## config.mk

```make
export PLATFORM = asap7
export DESIGN_NAME = watchdog_reset_req
export DESIGN_NICKNAME = d
export VERILOG_FILES = /design/src/rtl/watchdog_pkg.sv /design/src/rtl/wdt_reload_counter.sv /design/src/rtl/watchdog_reset_req.sv
export SDC_FILE = /design/constraint.sdc
export NUM_CORES = 1
export LEC_CHECK = 0
export BUFFER_PORTS_ARGS = -buffer_cell BUFx2_ASAP7_75t_R
export CAP_MARGIN = 15
export CORE_AREA = 0.8 0.8 11 6.2
export CORNER = BC
export DETAILED_ROUTE_END_ITERATION = 8
export DIE_AREA = 0 0 11.8 7
export PLACE_DENSITY_LB_ADDON = 0.08
export SLEW_MARGIN = 10
export SYNTH_ARGS = -nofsm -noshare
export SYNTH_HDL_FRONTEND = slang
export SYNTH_SLANG_ARGS = --single-unit
```

## constraint.sdc

```tcl
# times in ps, capacitances in fF
create_clock -name clk -period 185 [get_ports clk]
set_clock_uncertainty 5 [all_clocks]
set_input_delay 37 -clock clk [delete_from_list [all_inputs] [get_ports clk]]
set_output_delay 37 -clock clk [all_outputs]
set_load 2 [all_outputs]
```

## src/rtl/watchdog_pkg.sv

```systemverilog
// Shared state encoding and default constants for the watchdog reset-request block.
package watchdog_pkg;

  typedef enum logic [1:0] {
    IDLE    = 2'd0,
    ARMED   = 2'd1,
    FIRE    = 2'd2,
    HOLDOFF = 2'd3
  } wdt_state_e;

  localparam int TIMEOUT_W_DEF = 16;
  localparam int PULSE_MIN_DEF = 4;
  localparam int ACK_LIMIT_DEF = 32;

endpackage

```

## src/rtl/wdt_reload_counter.sv

```systemverilog
// Loadable down counter that saturates at zero; load has priority over decrement.
module wdt_reload_counter #(
  parameter int W = 16
) (
  input  logic         clk,
  input  logic         rst_n,
  input  logic         load,
  input  logic [W-1:0] load_val,
  input  logic         dec,
  output logic [W-1:0] count,
  output logic         zero
);

  assign zero = (count == '0);

  always_ff @(posedge clk or negedge rst_n) begin
    if (!rst_n) begin
      count <= '0;
    end else if (load) begin
      count <= load_val;
    end else if (dec && !zero) begin
      count <= count - W'(1);
    end
  end

endmodule

```

## src/rtl/watchdog_reset_req.sv

```systemverilog
// Watchdog countdown plus reset request/acknowledge handshake; reset_req is
// driven straight from a flop so the downstream async reset never sees a glitch.
module watchdog_reset_req
  import watchdog_pkg::*;
#(
  parameter int TIMEOUT_W = TIMEOUT_W_DEF,
  parameter int PULSE_MIN = PULSE_MIN_DEF,
  parameter int ACK_LIMIT = ACK_LIMIT_DEF
) (
  input  logic                 clk,
  input  logic                 rst_n,
  input  logic                 enable,
  input  logic                 kick,
  input  logic                 sw_req,
  input  logic                 clear_flags,
  input  logic [TIMEOUT_W-1:0] timeout,
  input  logic                 reset_ack,
  output logic                 reset_req,
  output logic                 expired,
  output logic                 ack_err,
  output logic [1:0]           state
);

  localparam int P_W = (ACK_LIMIT > 1) ? $clog2(ACK_LIMIT) : 1;

  wdt_state_e           state_q;
  logic [P_W-1:0]       p_cnt;
  logic                 ack_seen;
  logic [TIMEOUT_W-1:0] count;
  logic                 cnt_zero;
  logic                 cnt_load;
  logic                 cnt_dec;
  logic                 armed_run;
  logic                 expiry_fire;
  logic                 ack_now;
  logic                 pulse_done;
  logic                 ack_timeout;

  // ARMED priority: sw_req, then enable low, then kick, then expiry
  assign armed_run   = (state_q == ARMED) && !sw_req && enable;
  assign cnt_load    = ((state_q == IDLE) && !sw_req && enable) || (armed_run && kick);
  assign cnt_dec     = armed_run && !kick;
  assign expiry_fire = armed_run && !kick && cnt_zero;

  assign ack_now     = ack_seen | reset_ack;
  assign pulse_done  = (state_q == FIRE) && ack_now && (p_cnt >= P_W'(PULSE_MIN - 1));
  assign ack_timeout = (state_q == FIRE) && !pulse_done && (p_cnt == P_W'(ACK_LIMIT - 1));

  assign state = state_q;

  wdt_reload_counter #(
    .W(TIMEOUT_W)
  ) u_countdown (
    .clk      (clk),
    .rst_n    (rst_n),
    .load     (cnt_load),
    .load_val (timeout),
    .dec      (cnt_dec),
    .count    (count),
    .zero     (cnt_zero)
  );

  always_ff @(posedge clk or negedge rst_n) begin
    if (!rst_n) begin
      state_q   <= IDLE;
      p_cnt     <= '0;
      ack_seen  <= 1'b0;
      reset_req <= 1'b0;
      expired   <= 1'b0;
      ack_err   <= 1'b0;
    end else begin
      // A flag set in the same cycle as clear_flags wins over the clear
      expired <= expiry_fire | (expired & ~clear_flags);
      ack_err <= ack_timeout | (ack_err & ~clear_flags);

      case (state_q)
        IDLE: begin
          if (sw_req) begin
            state_q   <= FIRE;
            reset_req <= 1'b1;
            p_cnt     <= '0;
            ack_seen  <= 1'b0;
          end else if (enable) begin
            state_q <= ARMED;
          end
        end
        ARMED: begin
          if (sw_req || expiry_fire) begin
            state_q   <= FIRE;
            reset_req <= 1'b1;
            p_cnt     <= '0;
            ack_seen  <= 1'b0;
          end else if (!enable) begin
            state_q <= IDLE;
          end
        end
        FIRE: begin
          if (pulse_done || ack_timeout) begin
            state_q   <= HOLDOFF;
            reset_req <= 1'b0;
          end else begin
            p_cnt    <= p_cnt + P_W'(1);
            ack_seen <= ack_now;
          end
        end
        HOLDOFF: begin
          if (!reset_ack) state_q <= IDLE;
        end
        default: begin
          state_q   <= IDLE;
          reset_req <= 1'b0;
        end
      endcase
    end
  end

endmodule

```

# == Word level (Yosys, flattened, before mapping) ==
# Index checks and enable logic that the tools add are counted.
# classes
add_sub_neg,2
eq_ne,11
mux,21
bitwise_logic,6
n_lt_le_gt_ge,1
reduce_logical,26
# ops
cell,n
$mux 16,2
$logic_not 16->1,1
$sub 16x1->16 const B,1
$mux 5,3
$pmux 5 s3,1
$logic_and 1x1->1,12
$mux 2,6
$reduce_and 4->1,3
$pmux 2 s4,1
$mux 1,6
$ne 2x2->1 const B,3
$pmux 1 s3,2
$add 5x1->5 const B,1
$eq 5x5->1 const B,1
$ge 5x2->1 const B,1
$eq 2x2->1 const B,2
$logic_not 1->1,4
$ne 2x1->1 const B,2
$logic_or 1x1->1,3
$ne 3x2->1 const B,1
$ne 3x3->1 const B,1
$or 1x1->1,3
$reduce_bool 3->1,1
$and 1x1->1,2
other kinds (4),4
# word_totals
word_cells,74
output_inout_bits,5
reg_bits,27
inputBits,23

# == Longest topological paths before layout ==
# Gate-level depths: netlist (run 1).
# depth
word_depth,9
mapped_depth,7
ltp_nobuf,5

# == Cells and area by module ==
# A second synthesis (run 1) with hierarchy kept.
# unflattened
hier_cells,218
hier_area_um2,29.364
# by_module_without_submodules
mod,area_each_um2,seq_area_each_um2,instances,cells_each
wdt_reload_counter,19.902,6.065,1,147
watchdog_reset_req,9.462,4.170,1,71

# == Least setup slack after synthesis (run 1) ==
# Ideal clock, no wire load.
# synth_path
path_kind,register to register
startpoint,register state_q[0] (netlist: state[0])
endpoint,register u_countdown.count[3]
synth_period_minus_slack_ps,199.8
required_ps,165.2
path_buffers,0
path_slack_ps,-14.8
arrival_time_ps,180.0
path_stages_with_launch,6
setup_ps,14.8
path_cell_list,DFFASRHQNx1 -> OR2x2 -> OR4x2 -> OR5x1 -> XOR2x2 -> AO21x1
# synth_between
elab_chain_len,6
elab_cells_between_ends,12
classes_between,1 x eq/ne; 1 x mux; 10 x reduce/logical
# synth_lines
element,line,rtl
start: declaration,watchdog_reset_req.sv:26,wdt_state_e state_q;
start signal: assignment,watchdog_reset_req.sv:65,state_q <= IDLE;
start signal: assignment,watchdog_reset_req.sv:79,state_q <= FIRE;
start signal: assignment,watchdog_reset_req.sv:84,state_q <= ARMED;
$eq 2x1->1,watchdog_reset_req.sv:40,assign armed_run = (state_q == ARMED) && !sw_req && enable;
$logic_and 1x1->1 (2 in a row),watchdog_reset_req.sv:40,
"$logic_and 1x1->1, on equally long branches","watchdog_reset_req.sv:41, watchdog_reset_req.sv:42",
$logic_or 1x1->1 / $logic_and 1x1->1 (equally long branches),"watchdog_reset_req.sv:41, wdt_reload_counter.sv:21",
$mux 16 / $reduce_bool 2->1 (equally long branches),n/a,
end signal: assignment,wdt_reload_counter.sv:20,count <= load_val;
end signal: assignment,wdt_reload_counter.sv:22,count <= count - W'(1);
end: declaration,wdt_reload_counter.sv:10,"output logic [W-1:0] count,"
# Several ways; a longest one is shown, not always the timed one.
# A chain may end at the register's enable or synchronous reset.

# == Worst setup path in the final report (run 1) ==
# Ends and elaborated chain as after synthesis.

==> impl_metrics.tcl, run 1 <==
set metrics [dict create \
    drv_cap 0 \
    syn_inst 193 \
    slew_headroom_pct 71.94 \
    ant_nets 0 \
    netlist_top_cells_count "INVx1 (29), DFFASRHQNx1 (27), AND3x1 (21), AO21x1 (18), OR4x1 (9)" \
    path_delay_family "simple AND/OR/NAND/NOR gates" \
    worstSetupPathType "reg -> reg" \
    grt_util_m4_pct 2.794 \
    rows 19 \
    fin_util_pct 65.43 \
    cts_root_buffer "BUFx2" \
    p_per_area_nw_per_um2 37170 \
    drt-vias-per-instance 6.611 \
    synth_area_leaders "DFFASRHQNx1 (39%), AND3x1 (7.0%), AO21x1 (6.0%)" \
    use_m2_pct 25.36 \
    antenna_cells 0 \
    fin_ws_ps -17.18 \
    status "complete, but fails checks" \
    cts_buffer_depth 2 \
    io_pins 28 \
    grt_max_degree 28 \
    drtIter0Drc 78 \
    vias 2122 \
    place_area_um2 33.26 \
    drive_gt1_share_pct 41.34 \
    yosys.area.top_type_share_pct 39.04 \
    period_needed_ps 202.2 \
    nNetsFinal 307 \
    cts_tree "built" \
    use_m3_pct 15.20 \
    crit_path_start_kind "flop" \
    syn_avg_cell_area_um2 0.1358 \
    endpoint_kind "flop" \
    n_fill_cell 306 \
    ys_warn_count 1 \
    p_leak_nw 18.43 \
    synth.most_common_cell "INVx1" \
    finalSetupViolations 22 \
    dr.pass1.iters 3 \
    port_buffers 27 \
    hold_viol 0 \
    clock-sinks 27 \
    yosysSeqAreaShare_pct 39.04 \
    final_area_um2 34.07 \
    worstSkewPairLatency_ps 39 \
    die_h_um 7 \
    wl_per_cell_um 1.785 \
    synth_cell_type_count 36 \
    drc 0 \
    worst-path-buf-inv 0 \
    crit_chain "OR2x2 > OR4x2 > OR5x1 > XOR2x2 > AO21x1" \
    worst_pin_slew_ps 89.78 \
    dp_hpwl_um 459.2 \
    peakVddDrop_mv 12.55 \
    routed_wl_um 573 \
    path_max_fanout 8 \
    synth_area_um2 26.22 \
    ys_ff_latch 27 \
    core_um2 52.08 \
    p_total_mw 1.267 \
    multiInputGateArea_um2 14.20 \
    cts_htree_levels 1 \
    initial_core_util_pct 50.34 \
    clk_pin_slew_ps 34 \
    grt_remaining_overflow 0 \
    violations "setup timing" \
    grt_first_pass_wirelength_um 944 \
    clock.fmax_ghz 4.946 \
    cp.required_ps 206 \
    synthArstFlopShare_pct 100.0 \
    cts_buffers 3 \
    busiest_layer "M2" \
    final_max_slew_viol_count 0 \
    hp-class "in -> reg" \
    synth_flop_cell "DFFASRHQNx1" \
    slowest_stage "DFFASRHQNx1" \
    grt_usage_pct 9.014 \
    synth_top_area_cell "DFFASRHQNx1" \
    seqCellArea_um2 10.24 \
    die_w_um 11.80 \
    die_area_um2 82.60 \
    slowest_delay_ps 51 \
    grt_pass1_vias 2021 \
    rsz0062_at_grt "yes" \
    cp_data_arrival_time_ps 223 \
    gp_congestion 0.5847 \
    syn_to_final_growth_pct 29.98 \
    fin_crit_sh_pct 109.3 \
]
[flip-flops by register name (all words and copies together), names as in the netlist]
signal and count:
u_countdown.count 16, p_cnt 5, state 2, ack_err 1
ack_seen 1, expired 1, reset_req 1
[logic make-up (layout without fill, tap and decap cells)]
family,count (synthesis),after routing,synth area share (%)
other,1,27,0.1669
flip-flops,27,27,39.04
AND/OR/NAND/NOR,71,71,26.31
buffers and inverters,37,101,7.453
AO/OA/AOI/OAI,49,49,22.08
XOR/XNOR,8,8,4.950
[cell type report]
| class | count | area share (%) |
|---|---|---|
| multi-input combinational | 128 | 41.68 |
| sequential | 27 | 30.04 |
| timing repair buffer | 68 | 16.90 |
| inverter | 29 | 3.808 |
| tie | 27 | 3.466 |
| tap | 38 | 3.252 |
| clock buffer | 4 | 0.8558 |
[stage by stage]
step	worst slack [ps]	setup TNS, ps	hold slack (ps)	cells
after CTS	-15.75	-170.4	1.742	319
after global placement	-14.82	-158.1	33.72	314
final	-17.18	-175.3	1.750	321
after floorplan	-13.38	-104.0	15.10	219
after detailed placement	-16.05	-158.2	33.86	314
after global routing	-20.25	-269.5	0.02499	321
[metal layers]
metal  vias up  routed length [um]
M1         836                   -
M2        1102                 252
M3         165                 236
M4          19                  77
M5           0                   6
M6           0                   0
M7           -                   0
[power by group]
part	internal, mW	leakage, nW	total, mW	switching, mW
combinational	0.414	15.2	0.773	0.360
sequential	0.334	3.09	0.399	0.0652
clock	0.0292	0.174	0.0939	0.0647
[cells in the final DEF (no fill, tap or decap), drive strengths merged, types with 2 or more instances in the layout]
cell	instances
AO21	18
OR4	10
NAND3	2
XOR2	3
XNOR2	5
OR2	5
NAND2	2
OA21	7
INV	29
NOR2	8
AND4	9
OAI21	3
AO32	4
TIEHI	27
AND2	7
AOI21	3
AND3	21
AO221	2
OA211	4
DFFASRHQN	27
OR3	5
BUF	72
AOI211	2
AO31	2
[final timing paths]
path / start / end / slack (ps) / cells past startpoint
worst min-delay path: timeout[15] / u_countdown.count[15]$_DFFE_PN0P_ / 2 / 2
worst max register to register: state[0]$_DFFE_PN0P_ / u_countdown.count[3]$_DFFE_PN0P_ / -17 / 5
max in group asynchronous: rst_n / reset_req$_DFFE_PN0P_ / 140 / 2
worst max-delay path: state[0]$_DFFE_PN0P_ / u_countdown.count[3]$_DFFE_PN0P_ / -17 / 5
worst min register to register: reset_req$_DFFE_PN0P_ / reset_req$_DFFE_PN0P_ / 34 / 1
min in group asynchronous: rst_n / u_countdown.count[5]$_DFFE_PN0P_ / 12 / 2
[what timing repair did]
item | CTS | global route
hold endpoints to repair | 0 | 3
hold buffers | 0 | 1
pin swaps | 18 | 13
gates resized for setup | 3 | 7
endpoints found under the setup margin | 25 | 26
setup buffers | 1 | 2
(Power assumes the default switching activity.)
==> run 2: changes to the inputs <==
--- a/config.mk
+++ b/config.mk
@@ -5,7 +5,7 @@
 export SDC_FILE = /design/constraint.sdc
 export NUM_CORES = 1
 export LEC_CHECK = 0
-export BUFFER_PORTS_ARGS = -buffer_cell BUFx2_ASAP7_75t_R
+export BUFFER_PORTS_ARGS = -buffer_cell BUFx4_ASAP7_75t_R
 export CAP_MARGIN = 15
 export CORE_AREA = 0.8 0.8 11 6.2
 export CORNER = BC
==> impl_metrics.tcl, run 2 (same netlist as run 1, synthesis figures left out) <==
set metrics [dict create \
    clk_pin_slew_ps 35 \
    peakVddDrop_mv 13.21 \
    cts_buffers 3 \
    n_fill_cell 299 \
    die_h_um 7 \
    final_cell_mix "BUFx3 (35), DFFASRHQNx1 (27), TIEHIx1 (27)" \
    clock.fmax_ghz 4.974 \
    rsz0062_at_grt "yes" \
    drive_gt1_share_pct 42.05 \
    clock-sinks 27 \
    period_needed_ps 201.0 \
    worst-path-buf-inv 0 \
    drc 0 \
    nNetsFinal 307 \
    wl_m2_um 250 \
    regMostFlops "u_countdown.count" \
    largest_reg_flops 16 \
    final_max_slew_viol_count 0 \
    path_delay_family "simple AND/OR/NAND/NOR gates" \
    rows 19 \
    syn_to_final_growth_pct 34.04 \
    violations "setup timing" \
    routed_wl_um 558 \
    drv_cap 0 \
    core_um2 52.08 \
    gp_congestion 0.5825 \
    dp_hpwl_um 448.5 \
    slowest_delay_ps 50 \
    mostFrequentLayoutCell "BUFx3" \
    cts_buffer_depth 2 \
    grt_first_pass_wirelength_um 921 \
    timing.hold.ws_ps 6.871 \
    io_pins 28 \
    cts_htree_levels 1 \
    endpoint_kind "flop" \
    cp_data_arrival_time_ps 224 \
    cts_tree "built" \
    worst_pin_slew_ps 54.99 \
    fin_ws_ps -16.04 \
    worstSkewPairLatency_ps 39 \
    fin_crit_sh_pct 108.7 \
    crit_path_start_kind "flop" \
    dr_wl_m3_um 222 \
    wl_per_cell_um 1.738 \
    dr_wl_m4_um 75 \
    die_w_um 11.80 \
    initial_core_util_pct 50.34 \
    p_leak_nw 19.54 \
    grt_max_degree 28 \
    final_area_um2 35.14 \
    hold_viol 0 \
    grt_pass1_vias 1956 \
    port_buffers 27 \
    antenna_cells 0 \
    die_area_um2 82.60 \
    status "complete, but fails checks" \
    dr.pass1.iters 2 \
    vias 2167 \
    place_area_um2 33.78 \
    p_per_area_nw_per_um2 38120 \
    setup_tns_ps -160.1 \
    drtIter0Drc 63 \
    grt_usage_pct 8.683 \
    ant_nets 0 \
    drt-vias-per-instance 6.751 \
    slew_headroom_pct 82.82 \
    path_max_fanout 8 \
    grt_remaining_overflow 0 \
    cts_root_buffer "BUFx2" \
    hp-class "in -> reg" \
    finalSetupViolations 22 \
    worstSetupPathType "reg -> reg" \
    crit_chain "OR2x2 > OR4x2 > OR4x1 > XOR2x2 > AO21x1" \
    slowest_stage "DFFASRHQNx1" \
    cp.required_ps 207 \
]
run 2: cell type report:
class	instances	area, um2	share of cell area (%)
Tap cell	38	1.108	3.154
Timing Repair Buffer	68	6.605	18.80
Inverter	29	1.341	3.817
Tie cell	27	1.181	3.361
Multi-Input combinational cell	128	14.22	40.46
Sequential cell	27	10.24	29.13
Clock buffer	4	0.4520	1.286
run 2: stage by stage:
stage / worst slack (ps) / power [mW] / util, % / std cells
after CTS: -16.29 / 1.334 / 67.30 / 321
after global placement: -19.66 / 1.151 / 64.87 / 311
after detailed placement: -20.96 / 1.154 / 64.87 / 311
after floorplan: -13.38 / 0.9416 / - / 219
after global routing: -21.17 / 1.388 / 67.47 / 321
final: -16.04 / 1.339 / 67.47 / 321
run 2: worst reg2reg max path, delay by kind of cell, from the launching register on:
family          cells  stage delay (ps)
simple gates        3               96
flops               1               50
compound gates      1               13
xor+xnor            1               27
run 2: what timing repair did:
item,4_1_cts,5_1_grt
endpoints found under the setup margin,24,26
hold buffers,1,0
resized for setup,11,6
pin swaps,13,6
setup buffers,5,1
hold endpoints to repair,24,0
run 2: worst paths after layout:
| kind | depth (start not counted) | to | slack, ps | startpoint |
|---|---|---|---|---|
| worst max-delay path | 5 | u_countdown.count[12]$_DFFE_PN0P_ | -16 | state[0]$_DFFE_PN0P_ |
| worst min-delay path | 3 | u_countdown.count[2]$_DFFE_PN0P_ | 7 | timeout[2] |
| worst max register to register | 5 | u_countdown.count[12]$_DFFE_PN0P_ | -16 | state[0]$_DFFE_PN0P_ |
| worst min register to register | 1 | reset_req$_DFFE_PN0P_ | 34 | reset_req$_DFFE_PN0P_ |
| max in group asynchronous | 2 | u_countdown.count[9]$_DFFE_PN0P_ | 149 | rst_n |
| min in group asynchronous | 2 | u_countdown.count[14]$_DFFE_PN0P_ | 8 | rst_n |
run 2: routing by layer:
metal	part of all wire, %	track usage, %	up-vias
M6	0	0	0
M4	13	2.696	16
M7	0	0	-
M2	45	24.72	1155
M1	-	-	836
M3	40	14.27	160
M5	1.8	1.239	0
run 2: report_power, final:
part	internal [mW]	switching, mW	leakage, nW
clock network	0.0592	0.0671	0.359
logic	0.443	0.371	16.1
registers	0.334	0.0658	3.09
==> run 3: changes to the inputs <==
--- a/config.mk
+++ b/config.mk
@@ -12,7 +12,8 @@
 export DETAILED_ROUTE_END_ITERATION = 8
 export DIE_AREA = 0 0 11.8 7
 export PLACE_DENSITY_LB_ADDON = 0.08
-export SLEW_MARGIN = 10
+export RECOVER_POWER = 100
+export SLEW_MARGIN = 20
 export SYNTH_ARGS = -nofsm -noshare
 export SYNTH_HDL_FRONTEND = slang
 export SYNTH_SLANG_ARGS = --single-unit
==> impl_metrics.tcl, run 3 (same netlist as run 1, synthesis figures left out) <==
set metrics [dict create \
    drv_cap 0 \
    cts_buffer_depth 2 \
    hp-class "in -> reg" \
    die_w_um 11.80 \
    final_max_slew_viol_count 0 \
    cp_data_arrival_time_ps 223 \
    die_h_um 7 \
    core_um2 52.08 \
    p_leak_nw 19.48 \
    antenna_cells 0 \
    worst_pin_slew_ps 91.94 \
    fin_crit_sh_pct 108.6 \
    clock-sinks 27 \
    place_area_um2 33.78 \
    gp_congestion 0.5825 \
    grt_pass1_vias 1956 \
    drive_gt1_share_pct 42.05 \
    n_fill_cell 301 \
    crit_path_start_kind "flop" \
    period_needed_ps 201.0 \
    die_area_um2 82.60 \
    grt_usage_pct 8.683 \
    pwr-share-comb_pct 60.7 \
    slowest_stage "DFFASRHQNx1" \
    grt_first_pass_wirelength_um 921 \
    clockPowerShare_pct 9.4 \
    rows 19 \
    path_max_fanout 8 \
    cp.required_ps 207 \
    worstSetupPathType "reg -> reg" \
    status "complete, but fails checks" \
    largest_reg_flops 16 \
    p_switching_mw 0.5032 \
    timing.hold.ws_ps 6.859 \
    holdPathStages 3 \
    port_buffers 27 \
    wl_per_cell_um 1.735 \
    finalSetupViolations 22 \
    regMostFlops "u_countdown.count" \
    crit_chain "OR2x2 > OR4x2 > OR4x1 > XOR2x2 > AO21x1" \
    rr_endpoint "u_countdown.count[12]$_DFFE_PN0P_" \
    routed_wl_um 557 \
    dp_hpwl_um 448.5 \
    nNetsFinal 307 \
    io_pins 28 \
    fin_ws_ps -15.98 \
    power.share.switching_pct 37.60 \
    r2r-start "state[0]$_DFFE_PN0P_" \
    worstHoldEndpoint "u_countdown.count[2]$_DFFE_PN0P_" \
    cts_buffers 3 \
    violations "setup timing" \
    ant_nets 0 \
    vias 2161 \
    syn_to_final_growth_pct 33.87 \
    clock.fmax_ghz 4.976 \
    p_per_area_nw_per_um2 38130 \
    grt_max_degree 28 \
    worstHoldStart "timeout[2]" \
    drtIter0Drc 59 \
    endpoint_kind "flop" \
    rsz0062_at_grt "yes" \
    drc 0 \
    slew_headroom_pct 71.27 \
    hold_viol 0 \
    worstSkewPairLatency_ps 39 \
    p_seq_share_pct 29.9 \
    cts_htree_levels 1 \
    internal-power_mw 0.8350 \
    r2r_setup_slack_ps -16 \
    r2r_cells 5 \
    cts_tree "built" \
    drt-vias-per-instance 6.732 \
    peakVddDrop_mv 13.20 \
    cts_root_buffer "BUFx2" \
    final_area_um2 35.09 \
    grt_remaining_overflow 0 \
    clk_pin_slew_ps 35 \
    mostFrequentLayoutCell "BUFx3" \
    initial_core_util_pct 50.34 \
    dr.pass1.iters 2 \
    slowest_delay_ps 50 \
    final_cell_mix "BUFx3 (34), DFFASRHQNx1 (27), TIEHIx1 (27)" \
]
==> run 3: worst max-delay path: cells and delay by family, from the launching register on <==
family                    cells  cell delay [ps]
DFF                           1               50
AOI/OAI and AO/OA             1               13
xor gates and xnor gates      1               26
and+or+nand+nor               3               95
==> run 3: layout make-up <==
cell class / count / area [um2] / share of cell area, %
Tap cell: 38 / 1.108 / 3.157
Inverter: 29 / 1.341 / 3.822
Timing Repair Buffer: 68 / 6.561 / 18.70
Multi-Input combinational cell: 128 / 14.22 / 40.51
Sequential cell: 27 / 10.24 / 29.17
Tie cell: 27 / 1.181 / 3.365
Clock buffer: 4 / 0.4520 / 1.288
==> run 3: through the flow <==
stage	instances	util (%)	worst slack, ps	total power, mW	TNS, ps
floorplan	219	-	-13.38	0.9416	-104.0
global placement	311	64.87	-19.66	1.151	-200.5
global route	321	67.39	-21.17	1.387	-261.0
detailed placement	311	64.87	-20.96	1.154	-202.2
CTS	321	67.30	-16.29	1.334	-115.3
finish	321	67.39	-15.98	1.338	-159.3
==> run 3: repair_timing <==
| item | 4_1_cts | 5_1_grt |
|---|---|---|
| resized for setup | 11 | 6 |
| hold endpoints to repair | 24 | 0 |
| setup endpoints to repair | 24 | 26 |
| hold buffers | 1 | 0 |
| setup buffers | 5 | 1 |
| pin swaps | 13 | 6 |
==> run 3: routing by layer <==
metal	wire length (um)	GRT usage [%]
M6	0	0
M3	221	14.27
M7	0	0
M2	249	24.72
M4	75	2.696
M5	10	1.239
==> run 3: worst max-delay path by stage <==
stage	from	endpoint	cells past startpoint
4_1_cts	state[0]$_DFFE_PN0P_	u_countdown.count[3]$_DFFE_PN0P_	5
2_1_floorplan	state[0]$_DFFE_PN0P_	u_countdown.count[3]$_DFFE_PN0P_	5
5_1_grt	state[0]$_DFFE_PN0P_	u_countdown.count[3]$_DFFE_PN0P_	5
3_3_place_gp	kick	u_countdown.count[3]$_DFFE_PN0P_	6
3_5_place_dp	kick	u_countdown.count[12]$_DFFE_PN0P_	6
6_report	state[0]$_DFFE_PN0P_	u_countdown.count[12]$_DFFE_PN0P_	5
==> run 3: power by group through the flow <==
stage | clock (mW) | combinational (mW) | sequential, mW
2_1_floorplan | 0 | 0.518 | 0.424
3_3_place_gp | 0 | 0.744 | 0.407
3_5_place_dp | 0 | 0.748 | 0.407
4_1_cts | 0.128 | 0.807 | 0.399
5_1_grt | 0.135 | 0.847 | 0.406
6_report | 0.126 | 0.812 | 0.400
